## config.mk

```make
export PLATFORM = ihp-sg13g2
export DESIGN_NAME = imem_program_loader
export DESIGN_NICKNAME = d
export VERILOG_FILES = /design/src/rtl/g9_loader_pkg.sv /design/src/rtl/loader_word_assembler.sv /design/src/rtl/imem_program_loader.sv
export SDC_FILE = /design/constraint.sdc
export NUM_CORES = 1
export LEC_CHECK = 0
export BUFFER_PORTS_ARGS = -buffer_cell sg13g2_buf_2
export CAP_MARGIN = 20
export CORE_MARGIN = 30
export CORE_UTILIZATION = 50
export CTS_CLUSTER_DIAMETER = 50
export CTS_CLUSTER_SIZE = 8
export DETAILED_ROUTE_END_ITERATION = 8
export PLACE_DENSITY = 0.75
export SLEW_MARGIN = 15
export SYNTH_ARGS = -nofsm -noshare
export SYNTH_HDL_FRONTEND = slang
export SYNTH_SLANG_ARGS = --single-unit
```

## constraint.sdc

```tcl
create_clock -name clk -period 1.7 [get_ports clk]
set_clock_uncertainty 0.1 [all_clocks]
set_input_delay 0.085 -clock clk [delete_from_list [all_inputs] [get_ports clk]]
set_output_delay 0.085 -clock clk [all_outputs]
set_load 0.005 [all_outputs]
```

## src/rtl/g9_loader_pkg.sv

```systemverilog
// rtl/g9_loader_pkg.sv - shared types and constants for the instruction memory loader
package g9_loader_pkg;

  localparam int DEF_SIZE     = 32;
  localparam int DEF_MEM_SIZE = 512;
  localparam int DEF_ADDR_W   = 9;

  localparam logic [7:0] SYNC_BYTE = 8'hA5;

  typedef enum logic [2:0] {
    ST_IDLE,
    ST_HDR_HI,
    ST_HDR_LO,
    ST_DATA,
    ST_CSUM,
    ST_DONE,
    ST_ERROR
  } load_state_t;

  // DONE and ERROR are only left through reset.
  function automatic logic is_terminal(input load_state_t s);
    return (s == ST_DONE) || (s == ST_ERROR);
  endfunction

endpackage

```

## src/rtl/loader_word_assembler.sv

```systemverilog
// rtl/loader_word_assembler.sv - big-endian byte-to-word packer with running XOR checksum
module loader_word_assembler (
  input  logic        clk,
  input  logic        reset,
  input  logic        i_clear,
  input  logic        i_byte_en,
  input  logic [7:0]  i_byte,
  output logic        o_word_ready,
  output logic [31:0] o_word,
  output logic [7:0]  o_xor_acc
);

  logic [23:0] r_shift;
  logic [1:0]  r_idx;
  logic [7:0]  r_acc;

  // The completing byte is merged combinationally so the top can register
  // the memory write on the very edge that consumes it.
  assign o_word_ready = i_byte_en && (r_idx == 2'd3);
  assign o_word       = {r_shift, i_byte};
  assign o_xor_acc    = r_acc;

  always_ff @(posedge clk) begin
    if (!reset || i_clear) begin
      r_shift <= '0;
      r_idx   <= '0;
      r_acc   <= '0;
    end else if (i_byte_en) begin
      r_shift <= {r_shift[15:0], i_byte};
      r_idx   <= r_idx + 2'd1;
      r_acc   <= r_acc ^ i_byte;
    end
  end

endmodule

```

## src/rtl/imem_program_loader.sv

```systemverilog
// rtl/imem_program_loader.sv - framed boot loader writing instruction memory port A
module imem_program_loader
  import g9_loader_pkg::*;
#(
  parameter int SIZE     = DEF_SIZE,
  parameter int MEM_SIZE = DEF_MEM_SIZE,
  parameter int ADDR_W   = DEF_ADDR_W
) (
  input  logic              clk,
  input  logic              reset,
  input  logic [7:0]        rx_data,
  input  logic              rx_valid,
  output logic              rx_ready,
  output logic              imem_wea,
  output logic [SIZE-1:0]   imem_addra,
  output logic [SIZE-1:0]   imem_dina,
  output logic              cpu_run,
  output logic              load_done,
  output logic              load_error,
  output logic [ADDR_W:0]   words_loaded
);

  load_state_t r_state, w_next_state;

  logic [7:0]      r_count_hi;
  logic [15:0]     r_count;
  logic [ADDR_W:0] r_words;
  logic            r_rx_ready;
  logic            r_wea;
  logic [SIZE-1:0] r_addra;
  logic [SIZE-1:0] r_dina;
  logic            r_done;
  logic            r_error;

  logic        w_fire;
  logic        w_data_en;
  logic        w_word_done;
  logic [31:0] w_word_next;
  logic [7:0]  w_xor_acc;
  logic [15:0] w_hdr_count;
  logic [15:0] w_words_inc;

  assign w_fire      = r_rx_ready && rx_valid;
  assign w_data_en   = w_fire && (r_state == ST_DATA);
  assign w_hdr_count = {r_count_hi, rx_data};
  assign w_words_inc = 16'(r_words) + 16'd1;

  loader_word_assembler u_asm (
    .clk          (clk),
    .reset        (reset),
    .i_clear      (r_state == ST_IDLE),
    .i_byte_en    (w_data_en),
    .i_byte       (rx_data),
    .o_word_ready (w_word_done),
    .o_word       (w_word_next),
    .o_xor_acc    (w_xor_acc)
  );

  always_ff @(posedge clk) begin
    if (!reset) begin
      r_state <= ST_IDLE;
    end else begin
      r_state <= w_next_state;
    end
  end

  always_comb begin
    w_next_state = r_state;
    case (r_state)
      ST_IDLE: begin
        if (w_fire && (rx_data == SYNC_BYTE)) w_next_state = ST_HDR_HI;
      end
      ST_HDR_HI: begin
        if (w_fire) w_next_state = ST_HDR_LO;
      end
      ST_HDR_LO: begin
        if (w_fire) begin
          if (w_hdr_count == 16'd0)                w_next_state = ST_CSUM;
          else if (w_hdr_count > 16'(MEM_SIZE))    w_next_state = ST_ERROR;
          else                                     w_next_state = ST_DATA;
        end
      end
      ST_DATA: begin
        if (w_word_done && (w_words_inc == r_count)) w_next_state = ST_CSUM;
      end
      ST_CSUM: begin
        if (w_fire) w_next_state = (rx_data == w_xor_acc) ? ST_DONE : ST_ERROR;
      end
      ST_DONE:  w_next_state = ST_DONE;
      ST_ERROR: w_next_state = ST_ERROR;
      default:  w_next_state = ST_IDLE;
    endcase
  end

  // Every output is registered from the next-state decision of the same edge.
  always_ff @(posedge clk) begin
    if (!reset) begin
      r_count_hi <= '0;
      r_count    <= '0;
      r_words    <= '0;
      r_rx_ready <= 1'b0;
      r_wea      <= 1'b0;
      r_addra    <= '0;
      r_dina     <= '0;
      r_done     <= 1'b0;
      r_error    <= 1'b0;
    end else begin
      if ((r_state == ST_HDR_HI) && w_fire) r_count_hi <= rx_data;
      if ((r_state == ST_HDR_LO) && w_fire) r_count    <= w_hdr_count;

      r_rx_ready <= !is_terminal(w_next_state);
      r_wea      <= w_word_done;
      if (w_word_done) begin
        r_addra <= {{(SIZE-ADDR_W){1'b0}}, r_words[ADDR_W-1:0]};
        r_dina  <= w_word_next;
        r_words <= r_words + 1'b1;
      end

      r_done  <= (w_next_state == ST_DONE);
      r_error <= (w_next_state == ST_ERROR);
    end
  end

  assign rx_ready     = r_rx_ready;
  assign imem_wea     = r_wea;
  assign imem_addra   = r_addra;
  assign imem_dina    = r_dina;
  assign cpu_run      = r_done;
  assign load_done    = r_done;
  assign load_error   = r_error;
  assign words_loaded = r_words;

endmodule
```

# ---- Word level (Yosys, flattened, before mapping)
# Index checks and enable logic that the tools add are counted.
dict set report totals {
  ff_bits 116
  inputBits 11
  output_inout_bits 79
  word_cells 52
}
dict set report op_classes {
  addsub 3
  magnitude_cmp 1
  n_eq_ne 12
  mux 9
  bitwise 1
  reduce_logical 13
}
# op n
set op_table {}
lappend op_table {{3-bit two-way mux} 7}
lappend op_table {{3-bit one-hot mux with 7 select lines} 1}
lappend op_table {{11-bit by 16-bit == test with 1-bit output} 1}
lappend op_table {{16-bit by 10-bit > comparator with 1-bit output, second input constant} 1}
lappend op_table {{16-bit zero test} 1}
lappend op_table {{3-bit == test, second input constant} 5}
lappend op_table {{10-bit by 1-bit adder with 11-bit output, second input constant} 1}
lappend op_table {{10-bit by 1-bit adder with 10-bit output, second input constant} 1}
lappend op_table {{8-bit == test} 1}
lappend op_table {{8-bit == test, second input constant} 1}
lappend op_table {{8-bit bitwise XOR} 1}
lappend op_table {{1-bit logical AND} 7}
lappend op_table {{3-bit by 2-bit == test with 1-bit output, second input constant} 2}
lappend op_table {{3-bit by 1-bit == test with 1-bit output, second input constant} 1}
lappend op_table {{3-bit zero test} 1}
lappend op_table {{2-bit by 1-bit adder with 2-bit output, second input constant} 1}
lappend op_table {{2-bit == test, second input constant} 1}
lappend op_table {{1-bit zero test} 2}
lappend op_table {{1-bit logical OR} 2}
lappend op_table {{2-bit two-way mux} 1}

# ---- Depth between registers and ports, before layout
# Gate-level depths: netlist of run 1.
dict set report depth {
  ltp_word 9
  depth_mapped 9
  depth_no_buf 6
}

# ---- Cells and area by module
# Synthesis of run 1 repeated with hierarchy kept, for this count alone.
dict set report hier_totals {
  cells_unflattened 632
  hier_area_um2 10712.2
}
# module instances cells_each area_each_um2 seq_area_each_um2
set modules_own_cells {}
lappend modules_own_cells {imem_program_loader 1 484 7883.5 4017.1}
lappend modules_own_cells {loader_word_assembler 1 148 2828.6 1665.6}

# ---- Worst setup path after synthesis of run 1
# Ideal clock, no wire load.
dict set report synth_path {
  path_type {flip-flop to flip-flop}
  start {reg r_words[1], in the netlist words_loaded[1]}
  end {reg r_rx_ready, in the netlist rx_ready}
  setup_time_ps 117
  arrival_time_ps 1242
  t_required_ps 1483
  path_slack_ps 241
  stages_incl_launch_ff 9
  n_path_buf 2
  synth_period_minus_slack_ps 1459
  path_cell_list {dfrbpq_1 -> buf_8 -> and3_2 -> buf_8 -> and2_2 -> mux2_1 -> a221oi_1 -> a21o_2 -> a21o_1}
}
dict set report synth_via {
  elab_chain_cells 8
  elab_cells_between_ends 9
  cone_classes {add/sub (1); eq/ne (3); mux (2); reduce/logical (3)}
}
# element line
set synth_lines {}
lappend synth_lines {{start, declared} imem_program_loader.sv:27} ;# logic [ADDR_W:0] r_words;
lappend synth_lines {{start signal, assigned} imem_program_loader.sv:116} ;# r_words <= r_words + 1'b1;
lappend synth_lines {{10-bit by 1-bit adder with 11-bit output *} imem_program_loader.sv:46} ;# assign w_words_inc = 16'(r_words) + 16'd1;
lappend synth_lines {{11-bit by 16-bit == test with 1-bit output *} imem_program_loader.sv:84} ;# if (w_word_done && (w_words_inc == r_count)) w_next_state = ST_CSUM;
lappend synth_lines {{1-bit logical AND *} imem_program_loader.sv:84}
lappend synth_lines {{3-bit two-way mux *} imem_program_loader.sv:84}
lappend synth_lines {{3-bit one-hot mux with 7 select lines *} imem_program_loader.sv:69} ;# case (r_state)
lappend synth_lines {{3-bit == test} g9_loader_pkg.sv:22} ;# return (s == ST_DONE) || (s == ST_ERROR);
lappend synth_lines {{1-bit logical OR *} g9_loader_pkg.sv:22}
lappend synth_lines {{1-bit zero test *} imem_program_loader.sv:111} ;# r_rx_ready <= !is_terminal(w_next_state);
lappend synth_lines {{end signal, assigned} imem_program_loader.sv:111}
lappend synth_lines {{end, declared} imem_program_loader.sv:28} ;# logic r_rx_ready;
# Every way passes the cells marked *; elsewhere a longest branch is shown, timed or not.
# A chain may end at the register's enable or synchronous reset.

# ---- Final worst setup path of run 1
dict set report layout_path {
  start {reg r_rx_ready, in the netlist rx_ready}
  end {reg r_dina[25], in the netlist imem_dina[25]}
}
dict set report layout_via {
  elab_chain_cells 3
}
# element line
set layout_lines {}
lappend layout_lines {{1-bit logical AND} imem_program_loader.sv:43} ;# assign w_fire = r_rx_ready && rx_valid;
lappend layout_lines {{1-bit logical AND} imem_program_loader.sv:44} ;# assign w_data_en = w_fire && (r_state == ST_DATA);
lappend layout_lines {{1-bit logical AND} loader_word_assembler.sv:19} ;# assign o_word_ready = i_byte_en && (r_idx == 2'd3);
lappend layout_lines {{end signal, assigned} imem_program_loader.sv:115} ;# r_dina <= w_word_next;
lappend layout_lines {{end, declared} imem_program_loader.sv:31} ;# logic [SIZE-1:0] r_dina;
# No other way between the ends.

==> results of run 1 <==
[cell families (layout without fill, tap and decap cells)]
kind of cell           after synthesis  in the layout  synth area share
buffers and inverters               89            202           0.07343
AND/OR/NAND/NOR                    226            226            0.1785
AO/OA/AOI/OAI                      164            164            0.1450
multiplexers                         7              7           0.01227
XOR/XNOR                            35             35           0.04838
other                                2            139          0.001382
flip-flops                         116            116            0.5411
[metrics by stage]
stage | cell area, um^2 | worst slack [ns] | instances | power, mW
after floorplan | 11500 | 0.2413 | 776 | 3.822
after global placement | 11790 | 0.1123 | 818 | 3.842
after detailed placement | 11790 | 0.03860 | 818 | 3.844
after global routing | 13520 | 0.003832 | 889 | 7.896
after CTS | 13520 | 0.06643 | 889 | 7.738
final | 13520 | 0.1040 | 889 | 7.730
[metal layers]
layer	track usage	routed length (um)
Metal2	0.1809	12040
Metal4	0.001364	677
Metal5	0	10
Metal3	0.1131	10030
[power groups by stage]
stage               sequential [mW]  combinational (mW)  clock [mW]
global placement               3.73               0.113           0
floorplan                      3.73              0.0939           0
global route                   3.70               0.159        4.04
detailed placement             3.73               0.115           0
finish                         3.70               0.142        3.89
CTS                            3.70               0.128        3.91
[registers in the layout (all words and copies together) (netlist names)]
signal	flops
words_loaded	10
imem_addra	9
u_asm.r_idx	2
rx_ready	1
u_asm.o_xor_acc	8
load_error	1
imem_dina	32
imem_wea	1
r_count	16
cpu_run	1
r_count_hi	8
r_state	3
u_asm.r_shift	24
[worst max path at each step]
stage | startpoint | end | slack, ns
after detailed placement | words_loaded[4]$_SDFFE_PN0P_ | rx_ready$_SDFF_PN0_ | 0.04
final | rx_ready$_SDFF_PN0_ | imem_dina[25]$_SDFFE_PN0P_ | 0.10
after floorplan | words_loaded[1]$_SDFFE_PN0P_ | rx_ready$_SDFF_PN0_ | 0.24
after global placement | words_loaded[1]$_SDFFE_PN0P_ | rx_ready$_SDFF_PN0_ | 0.11
after global routing | words_loaded[4]$_SDFFE_PN0P_ | load_error$_SDFF_PN0_ | 0.004
after CTS | words_loaded[4]$_SDFFE_PN0P_ | load_error$_SDFF_PN0_ | 0.07
[layout make-up]
class,count,area (um^2),share of cell area
multi-input cells,432,4035,0.2985
clock buffers,49,1504,0.1113
repair buffers,136,1194,0.08832
tie cells,139,1009,0.07463
inverters,5,27.22,0.002013
flip-flops and latches,116,5683,0.4204
clock inverters,12,65.32,0.004832
[synth_stat cells (all sizes together)]
cell    number  area [um^2]
nor3         9        88.91
xor2        12        174.2
dfrbpq     116         5683
a21o         4        52.62
tielo        1        7.258
and3         3        38.10
tiehi        1        7.258
and2         7        65.32
nand2      133        965.3
inv          5        27.22
buf         84        743.9
nor2        25        188.7
a22oi        1        10.85
or2          6        56.25
nand3        7        63.50
or3          1        12.70
nand4       10        108.9
o21ai       63        571.5
a21oi       93        843.7
nor4         4        54.43
nand3b       2        25.40
mux2         7        128.8
xnor2       23        333.8
nand2b      10        90.72
or4          4        58.06
and4         2        30.84
a221oi       3        43.55
nor2b        3        27.22
[worst max-delay path: stages (launching register included)]
cell      delay [ns]
dfrbpq_1        0.22
nand3b_1        0.26
nor2_2          0.18
buf_1           0.16
buf_2           0.16
buf_1           0.18
nand2_1         0.11
a21oi_1         0.09
[what timing repair did]
| item | CTS | global route |
|---|---|---|
| setup endpoints to repair | 1 | 4 |
| pin swaps | 1 | 0 |
| setup buffers | 1 | 0 |
| hold buffers | 9 | 0 |
| hold endpoints to repair | 42 | 0 |
| gates cloned | 0 | 0 |
| gates resized for setup | 0 | 1 |
[cell usage in the layout, fill, tap and decap left out, types with 12 or more instances in the layout]
cell type and n:
buf_1 58, a21oi_1 93, nor2_1 23, dfrbpq_1 116, buf_16 16, tiehi 116
buf_2 69, o21ai_1 63, xor2_1 12, inv_1 17, tielo 23, nand2_1 133
buf_8 33, xnor2_1 23
==> flow_summary.yaml, run 1 <==
status:
  status: "finished, violations left"
  violations: "fanout limit"
layout:
  finalNetCount: 890
  syn_to_final_growth_pct: 28.71
  drive_above_1_share: 0.1451
  diodes: 0
  fillers: 1009
  fin_util: 0.6513
global_routing:
  grt_use_total: 0.07196
  antenna_found_initial: 0
  grt_max_degree: 17
  grt_pass1_wl_um: 34700
  gr-total-overflow: 0
  grt_pass1_vias: 4956
sta:
  finalHoldViolCount: 0
  clock.fmax_mhz: 626.6
  period_share: 0.9388
  timing.hold.ws_ns: 0.02840
  rsz0062_at_grt: "false"
  tns_ns: 0
  drv_fanout: 1
  slew_headroom: 0.8962
  worst_pin_slew_ns: 0.2603
  slew_violations: 0
  setup_violations: 0
  min_period_ns: 1.596
clocking:
  cts.reportedPaths.clkPinSlew_ns: 0.02
  clock_path_buffers: 3
  numCtsBuffers: 49
  htreeDepth: 5
  cts.sinks: 116
  cts_root_buffer: "buf_8"
  clkLatencyLatePin_ns: 0.36
  cts_tree: "built"
place:
  port_buffers: 66
  post-dp-hpwl_um: 17360
  globalplace.congestion: 0.5394
power_and_ir_drop:
  power.switching_mw: 1.194
  leakagePower_nw: 539.8
  seq_power_share: 0.479
  powerDensity_nw_per_um2: 571.9
  p_int_mw: 6.535
  swShare: 0.1545
  comb_power_share: 0.018
  irDropWorstVdd_uv: 9149
  p_clk_frac: 0.503
drt:
  drtPass1Iterations: 4
  avgViaCountPerCell: 5.584
  drtAntennaViolNets: 0
  drc: 0
  wl_um: 22760
  num_vias: 4964
  wl_per_cell_um: 25.60
  drtIter0Drc: 288
synth:
  ys_types: 40
  avgSynthCellArea_um2: 16.43
  synth-seq-cells: 116
  ys_seq_area_frac: 0.5411
  syn_area_um2: 10500
  yosysWarnings: 1
  synth_cells: 639
die:
  die_w_um: 204.9
  coreArea_um2: 20750
  tap_cells: 0
  dieArea_um2: 41990
  die_y_um: 204.9
  ioPinCount: 90
  rows: 38
  initial_core_util: 0.5060
worst_setup_path:
  path_max_fanout: 8
  r2r-start: "rx_ready$_SDFF_PN0_"
  critPathLaunchType: "flop"
  r2r_slack_ns: 0.10
  crit_type: "reg2reg"
  end_kind: "flop"
  worstPathRequired_ns: 1.83
  r2r-end: "imem_dina[25]$_SDFFE_PN0P_"
  worstRegToRegCells: 7
  critPathArrivalTime_ns: 1.73
min_path:
  min_to: "cpu_run$_SDFF_PN0_"
  hold_path_startpoint: "rx_valid"
  hold_depth: 5
  min_path_type: "in2reg"
flow_run:
  cap_violations: 0
(Power assumes the default switching activity.)
==> inputs of run 2 (changes only) <==
--- a/config.mk
+++ b/config.mk
@@ -12,6 +12,7 @@
 export CTS_CLUSTER_DIAMETER = 50
 export CTS_CLUSTER_SIZE = 8
 export DETAILED_ROUTE_END_ITERATION = 8
+export MAX_ROUTING_LAYER = Metal4
 export PLACE_DENSITY = 0.75
 export SLEW_MARGIN = 15
 export SYNTH_ARGS = -nofsm -noshare
==> run 2 against run 1 <==
  * The run still ends with fanout limit unresolved
  * Sequential power about the same
  * Largest power group unchanged
  * Combinational power about the same
  * Global-route usage up 2.8 points
  * Final area about the same
  * Critical endpoint unchanged
  * Utilization about the same
  * First-iteration DRC count down 4.5%
  * Worst setup slack better by 0.0095 ns
  * Cell count unchanged
==> flow_summary.yaml, run 2 (same netlist as run 1, synthesis figures left out) <==
worst_setup_path:
  critPathTopFamily: "simple AND/OR/NAND/NOR gates"
  r2r_slack_ns: 0.11
  path_max_fanout: 8
  crit_type: "reg2reg"
  critPathLaunchType: "flop"
  worstPathRequired_ns: 1.83
  crit_chain: "nand3b_1 -> nor2_2 -> buf_1 -> buf_2 -> buf_1 -> nand2_1 -> a21oi_1"
  path_buf_inv: 3
  slowest_delay_ns: 0.26
  end_kind: "flop"
  crit_slowest_cell: "nand3b_1"
  critPathArrivalTime_ns: 1.72
  cp_common_cell: "buf_1"
clocking:
  clkLatencyLatePin_ns: 0.36
  cts_root_buffer: "buf_8"
  cts_tree: "built"
  numCtsBuffers: 49
  cts.reportedPaths.clkPinSlew_ns: 0.02
  htreeDepth: 5
  clock_path_buffers: 3
  cts.sinks: 116
layout:
  diodes: 0
  final_cells: 889
  finalNetCount: 890
  final_common_cell: "nand2_1"
  layout_common_cells: "nand2_1 (133), tiehi (116), dfrbpq_1 (115), a21oi_1 (93), buf_2 (69)"
  largest_reg_flops: 32
  syn_to_final_growth_pct: 28.73
  fin_util: 0.6514
  drive_above_1_share: 0.1462
power_and_ir_drop:
  power.switching_mw: 1.190
  comb_power_share: 0.018
  power_mw: 7.726
  leakagePower_nw: 539.5
  p_clk_frac: 0.503
  powerDensity_nw_per_um2: 571.5
  p_int_mw: 6.535
  seq_power_share: 0.479
  swShare: 0.1541
  irDropWorstVdd_uv: 9152
sta:
  min_period_ns: 1.586
  slew_headroom: 0.8984
  period_share: 0.9332
  rsz0062_at_grt: "false"
  clock.fmax_mhz: 630.3
  tns_ns: 0
  finalHoldViolCount: 0
  timing.hold.ws_ns: 0.03208
  slew_violations: 0
  drv_fanout: 1
  setup_violations: 0
  worst_pin_slew_ns: 0.2548
drt:
  wl_metal4_um: 561
  avgViaCountPerCell: 5.631
  num_vias: 5006
  drtAntennaViolNets: 0
  wl_per_cell_um: 25.56
  drtIter0Drc: 275
  dr_wl_metal3_um: 10090
  wl_um: 22720
  drtPass1Iterations: 4
  wl_metal2_um: 12060
  drc: 0
global_routing:
  grt_pass1_wl_um: 34770
  gr-total-overflow: 0
  grt_max_degree: 17
  grt_use_total: 0.09960
  grt_pass1_vias: 4973
  antenna_found_initial: 0
flow_run:
  cap_violations: 0
place:
  dp_cells: 818
  post-dp-hpwl_um: 17360
  globalplace.congestion: 0.6702
  port_buffers: 66
status:
  violations: "fanout limit"
  status: "finished, violations left"
min_path:
  min_path_type: "in2reg"
die:
  rows: 38
  coreArea_um2: 20750
  die_y_um: 204.9
  initial_core_util: 0.5060
  tap_cells: 0
  ioPinCount: 90
  die_w_um: 204.9
  dieArea_um2: 41990
==> run 2: cell types whose count changed in the layout (fill, tap and decap cells not counted) <==
cell,previous run,this run
dfrbpq_1,116,115
dfrbpq_2,0,1
==> run 2: worst min-delay path, stage by stage <==
cell      delay [ns]
buf_2           0.07
nand3_1         0.05
o21ai_1         0.12
nand2_1         0.07
a221oi_1        0.06
==> run 2: through the flow <==
step	worst slack [ns]	area [um^2]
6_report	0.1136	13520
5_1_grt	0.01654	13520
4_1_cts	0.06643	13520
3_5_place_dp	0.03860	11790
3_3_place_gp	0.1123	11790
2_1_floorplan	0.2413	11500
==> run 2: repair_timing <==
action	CTS	global route
pin swaps	1	0
setup endpoints to repair	1	4
setup buffers	1	0
gates resized for setup	0	2
hold buffers	9	0
hold endpoints to repair	42	0
==> run 2: layout make-up <==
class	count	area, um^2
Clock buffer	49	1504
Clock inverter	12	65.32
Fill cell	1010	7234
Inverter	5	27.22
Multi-Input combinational cell	432	4035
Sequential cell	116	5685
Tie cell	139	1009
Timing Repair Buffer	136	1194
==> run 2: path summary, 6_finish.rpt <==
path	start	endpoint	cells after the start
worst min-delay path	rx_valid	cpu_run$_SDFF_PN0_	5
worst max-delay path	rx_ready$_SDFF_PN0_	imem_dina[25]$_SDFFE_PN0P_	7
worst max register to register	rx_ready$_SDFF_PN0_	imem_dina[25]$_SDFFE_PN0P_	7
worst min register to register	u_asm.r_shift[19]$_SDFFE_PP0P_	imem_dina[27]$_SDFFE_PN0P_	2
==> run 2: metal layers <==
| metal | global-route usage | share of wire |
|---|---|---|
| Metal2 | 0.1812 | 0.53 |
| Metal3 | 0.1127 | 0.44 |
| Metal4 | 0.001154 | 0.025 |
| Metal5 | - | 0 |
==> run 2: power by group through the flow <==
stage | Sequential [mW] | Clock (mW) | Combinational (mW)
final | 3.70 | 3.88 | 0.142
after global routing | 3.70 | 4.04 | 0.158
after CTS | 3.70 | 3.91 | 0.128
after detailed placement | 3.73 | 0 | 0.115
after global placement | 3.73 | 0 | 0.113
after floorplan | 3.73 | 0 | 0.0939
==> inputs of run 3 (changes only) <==
--- a/config.mk
+++ b/config.mk
@@ -8,12 +8,13 @@
 export BUFFER_PORTS_ARGS = -buffer_cell sg13g2_buf_2
 export CAP_MARGIN = 20
 export CORE_MARGIN = 30
-export CORE_UTILIZATION = 50
+export CORE_UTILIZATION = 41
 export CTS_CLUSTER_DIAMETER = 50
 export CTS_CLUSTER_SIZE = 8
 export DETAILED_ROUTE_END_ITERATION = 8
 export MAX_ROUTING_LAYER = Metal4
-export PLACE_DENSITY = 0.75
+export PLACE_DENSITY = 0.64
+export SETUP_SLACK_MARGIN = 0.3
 export SLEW_MARGIN = 15
 export SYNTH_ARGS = -nofsm -noshare
 export SYNTH_HDL_FRONTEND = slang
==> run 3 against run 2 <==
  * The flow still finishes with violations (fanout limit)
  * Count of clock-buffer cells in the layout unchanged
  * Clock power about the same
  * Final area up 2.5%
  * Non-clock buffer count up 25
  * Register-to-register slack better by 0.13 ns
  * Sequential share of layout area down 0.98 points
  * Die area up 15%
  * Sequential power about the same
  * Hold slack worse by 0.023 ns
  * Routed wire length about the same
  * Combinational power about the same
==> flow_summary.yaml, run 3 (same netlist as run 1, synthesis figures left out) <==
status:
  status: "finished, violations left"
  violations: "fanout limit"
clocking:
  cts.sinks: 116
  cts_root_buffer: "buf_8"
  htreeDepth: 5
  numCtsBuffers: 49
  cts.reportedPaths.clkPinSlew_ns: 0.02
  clkLatencyLatePin_ns: 0.37
  cts_tree: "built"
  clock_path_buffers: 3
sta:
  rsz0062_at_grt: "true"
  period_share: 0.8557
  min_period_ns: 1.455
  tns_ns: 0
  drv_fanout: 1
  setup_violations: 0
  worst_slack_ns: 0.2453
  clock.fmax_mhz: 687.4
  slew_violations: 0
  worst_pin_slew_ns: 0.2010
  finalHoldViolCount: 0
  slew_headroom: 0.9198
die:
  tap_cells: 0
  die_y_um: 220.0
  initial_core_util: 0.4151
  coreArea_um2: 25300
  dieArea_um2: 48420
  die_w_um: 220.0
  ioPinCount: 90
  rows: 42
drt:
  wl_um: 22710
  drtPass1Iterations: 4
  drtAntennaViolNets: 0
  avgViaCountPerCell: 5.352
  num_vias: 4892
  drtIter0Drc: 186
  wl_per_cell_um: 24.85
  drc: 0
global_routing:
  grt_use_total: 0.08611
  antenna_found_initial: 0
  grt_pass1_wl_um: 34630
  grt_max_degree: 17
  grt_pass1_vias: 5118
  gr-total-overflow: 0
place:
  globalplace.congestion: 0.6731
  post-dp-hpwl_um: 17170
  pre_cts_ws_ns: 0.04889
  port_buffers: 66
power_and_ir_drop:
  powerDensity_nw_per_um2: 557.7
  irDropWorstVdd_uv: 18170
  leakagePower_nw: 796.1
worst_setup_path:
  crit_type: "reg2reg"
  path_buf_inv: 1
  r2r-end: "rx_ready$_SDFF_PN0_"
  crit_chain: "and4_2 -> and2_2 -> mux2_1 -> a221oi_1 -> buf_2 -> a21o_2 -> a21o_1"
  r2r_slack_ns: 0.25
  slowest_delay_ns: 0.19
  critPathArrivalTime_ns: 1.60
  r2r-start: "words_loaded[4]$_SDFFE_PN0P_"
  critPathTopFamily: "compound AO/OA/AOI/OAI gates"
  worstRegToRegCells: 7
  crit_slowest_cell: "dfrbpq_2"
  path_max_fanout: 4
  critPathLaunchType: "flop"
  end_kind: "flop"
  worstPathRequired_ns: 1.85
layout:
  diodes: 0
  syn_to_final_growth_pct: 31.98
  drive_above_1_share: 0.1849
  fin_util: 0.5478
  layout_common_cells: "nand2_1 (133), tiehi (116), dfrbpq_1 (111), a21oi_1 (91), buf_2 (91)"
  largest_reg_flops: 32
  final_common_cell: "nand2_1"
  finalNetCount: 915
min_path:
  min_path_type: "in2reg"
  min_to: "r_count_hi[4]$_SDFFE_PN0P_"
  hold_path_startpoint: "rx_data[4]"
  hold_depth: 4
flow_run:
  cap_violations: 0
==> run 3: changes by cell type in the layout (fill, tap and decap cells not counted), sizes merged <==
cell and change:
dlygate4sd3 -1, buf +26
==> run 3: worst max path at each step <==
stage | slack [ns] | end | startpoint | cells after the start
floorplan | 0.26 | rx_ready$_SDFF_PN0_ | words_loaded[1]$_SDFFE_PN0P_ | 8
global placement | 0.12 | rx_ready$_SDFF_PN0_ | words_loaded[5]$_SDFFE_PN0P_ | 6
detailed placement | 0.05 | load_error$_SDFF_PN0_ | words_loaded[5]$_SDFFE_PN0P_ | 6
CTS | 0.27 | imem_dina[23]$_SDFFE_PN0P_ | rx_ready$_SDFF_PN0_ | 8
global route | 0.19 | r_state[2]$_SDFF_PN0_ | words_loaded[6]$_SDFFE_PN0P_ | 8
finish | 0.25 | rx_ready$_SDFF_PN0_ | words_loaded[4]$_SDFFE_PN0P_ | 7
==> run 3: worst register-to-register path: stages, from the launching register on <==
cell and delay [ns]:
dfrbpq_2 0.19, and4_2 0.19, and2_2 0.13, mux2_1 0.16, a221oi_1 0.16, buf_2 0.14, a21o_2 0.15, a21o_1 0.11
==> run 3: stage by stage <==
stage                     power, mW  area (um^2)  std cells  hold slack, ns
after floorplan               3.823        11500        776          0.1401
after CTS                     7.751        13680        907        0.002001
after detailed placement      3.844        11840        824          0.1861
after global placement        3.843        11840        824          0.1868
final                         7.729        13860        914        0.009064
after global routing          7.922        13860        914         0.01569
==> run 3: final cells by class <==
type                            instances  area [um^2]
Clock buffer                           49         1504
Clock inverter                         12        65.32
Fill cell                            1419        11440
Inverter                                5        27.22
Multi-Input combinational cell        432         4048
Sequential cell                       116         5692
Tie cell                              139         1009
Timing Repair Buffer                  161         1515
==> run 3: per-layer routing <==
| metal | GRT usage | routed length, um |
|---|---|---|
| Metal5 | - | 0 |
| Metal4 | 0.0005420 | 494 |
| Metal3 | 0.1033 | 10320 |
| Metal2 | 0.1498 | 11890 |
==> run 3: what timing repair did <==
item                                   CTS  global route
resized for setup                        9            29
setup buffers                           14             7
setup endpoints to repair               72            81
endpoints found under the hold margin   40             0
cloned                                   0             0
hold buffers                             8             0
pin swaps                                8            16
==> run 3: report_power, final <==
part	switching (mW)	internal, mW	total, mW
Combinational	0.106	0.0360	0.142
Sequential	0.000911	3.70	3.70
Clock	1.08	2.80	3.89
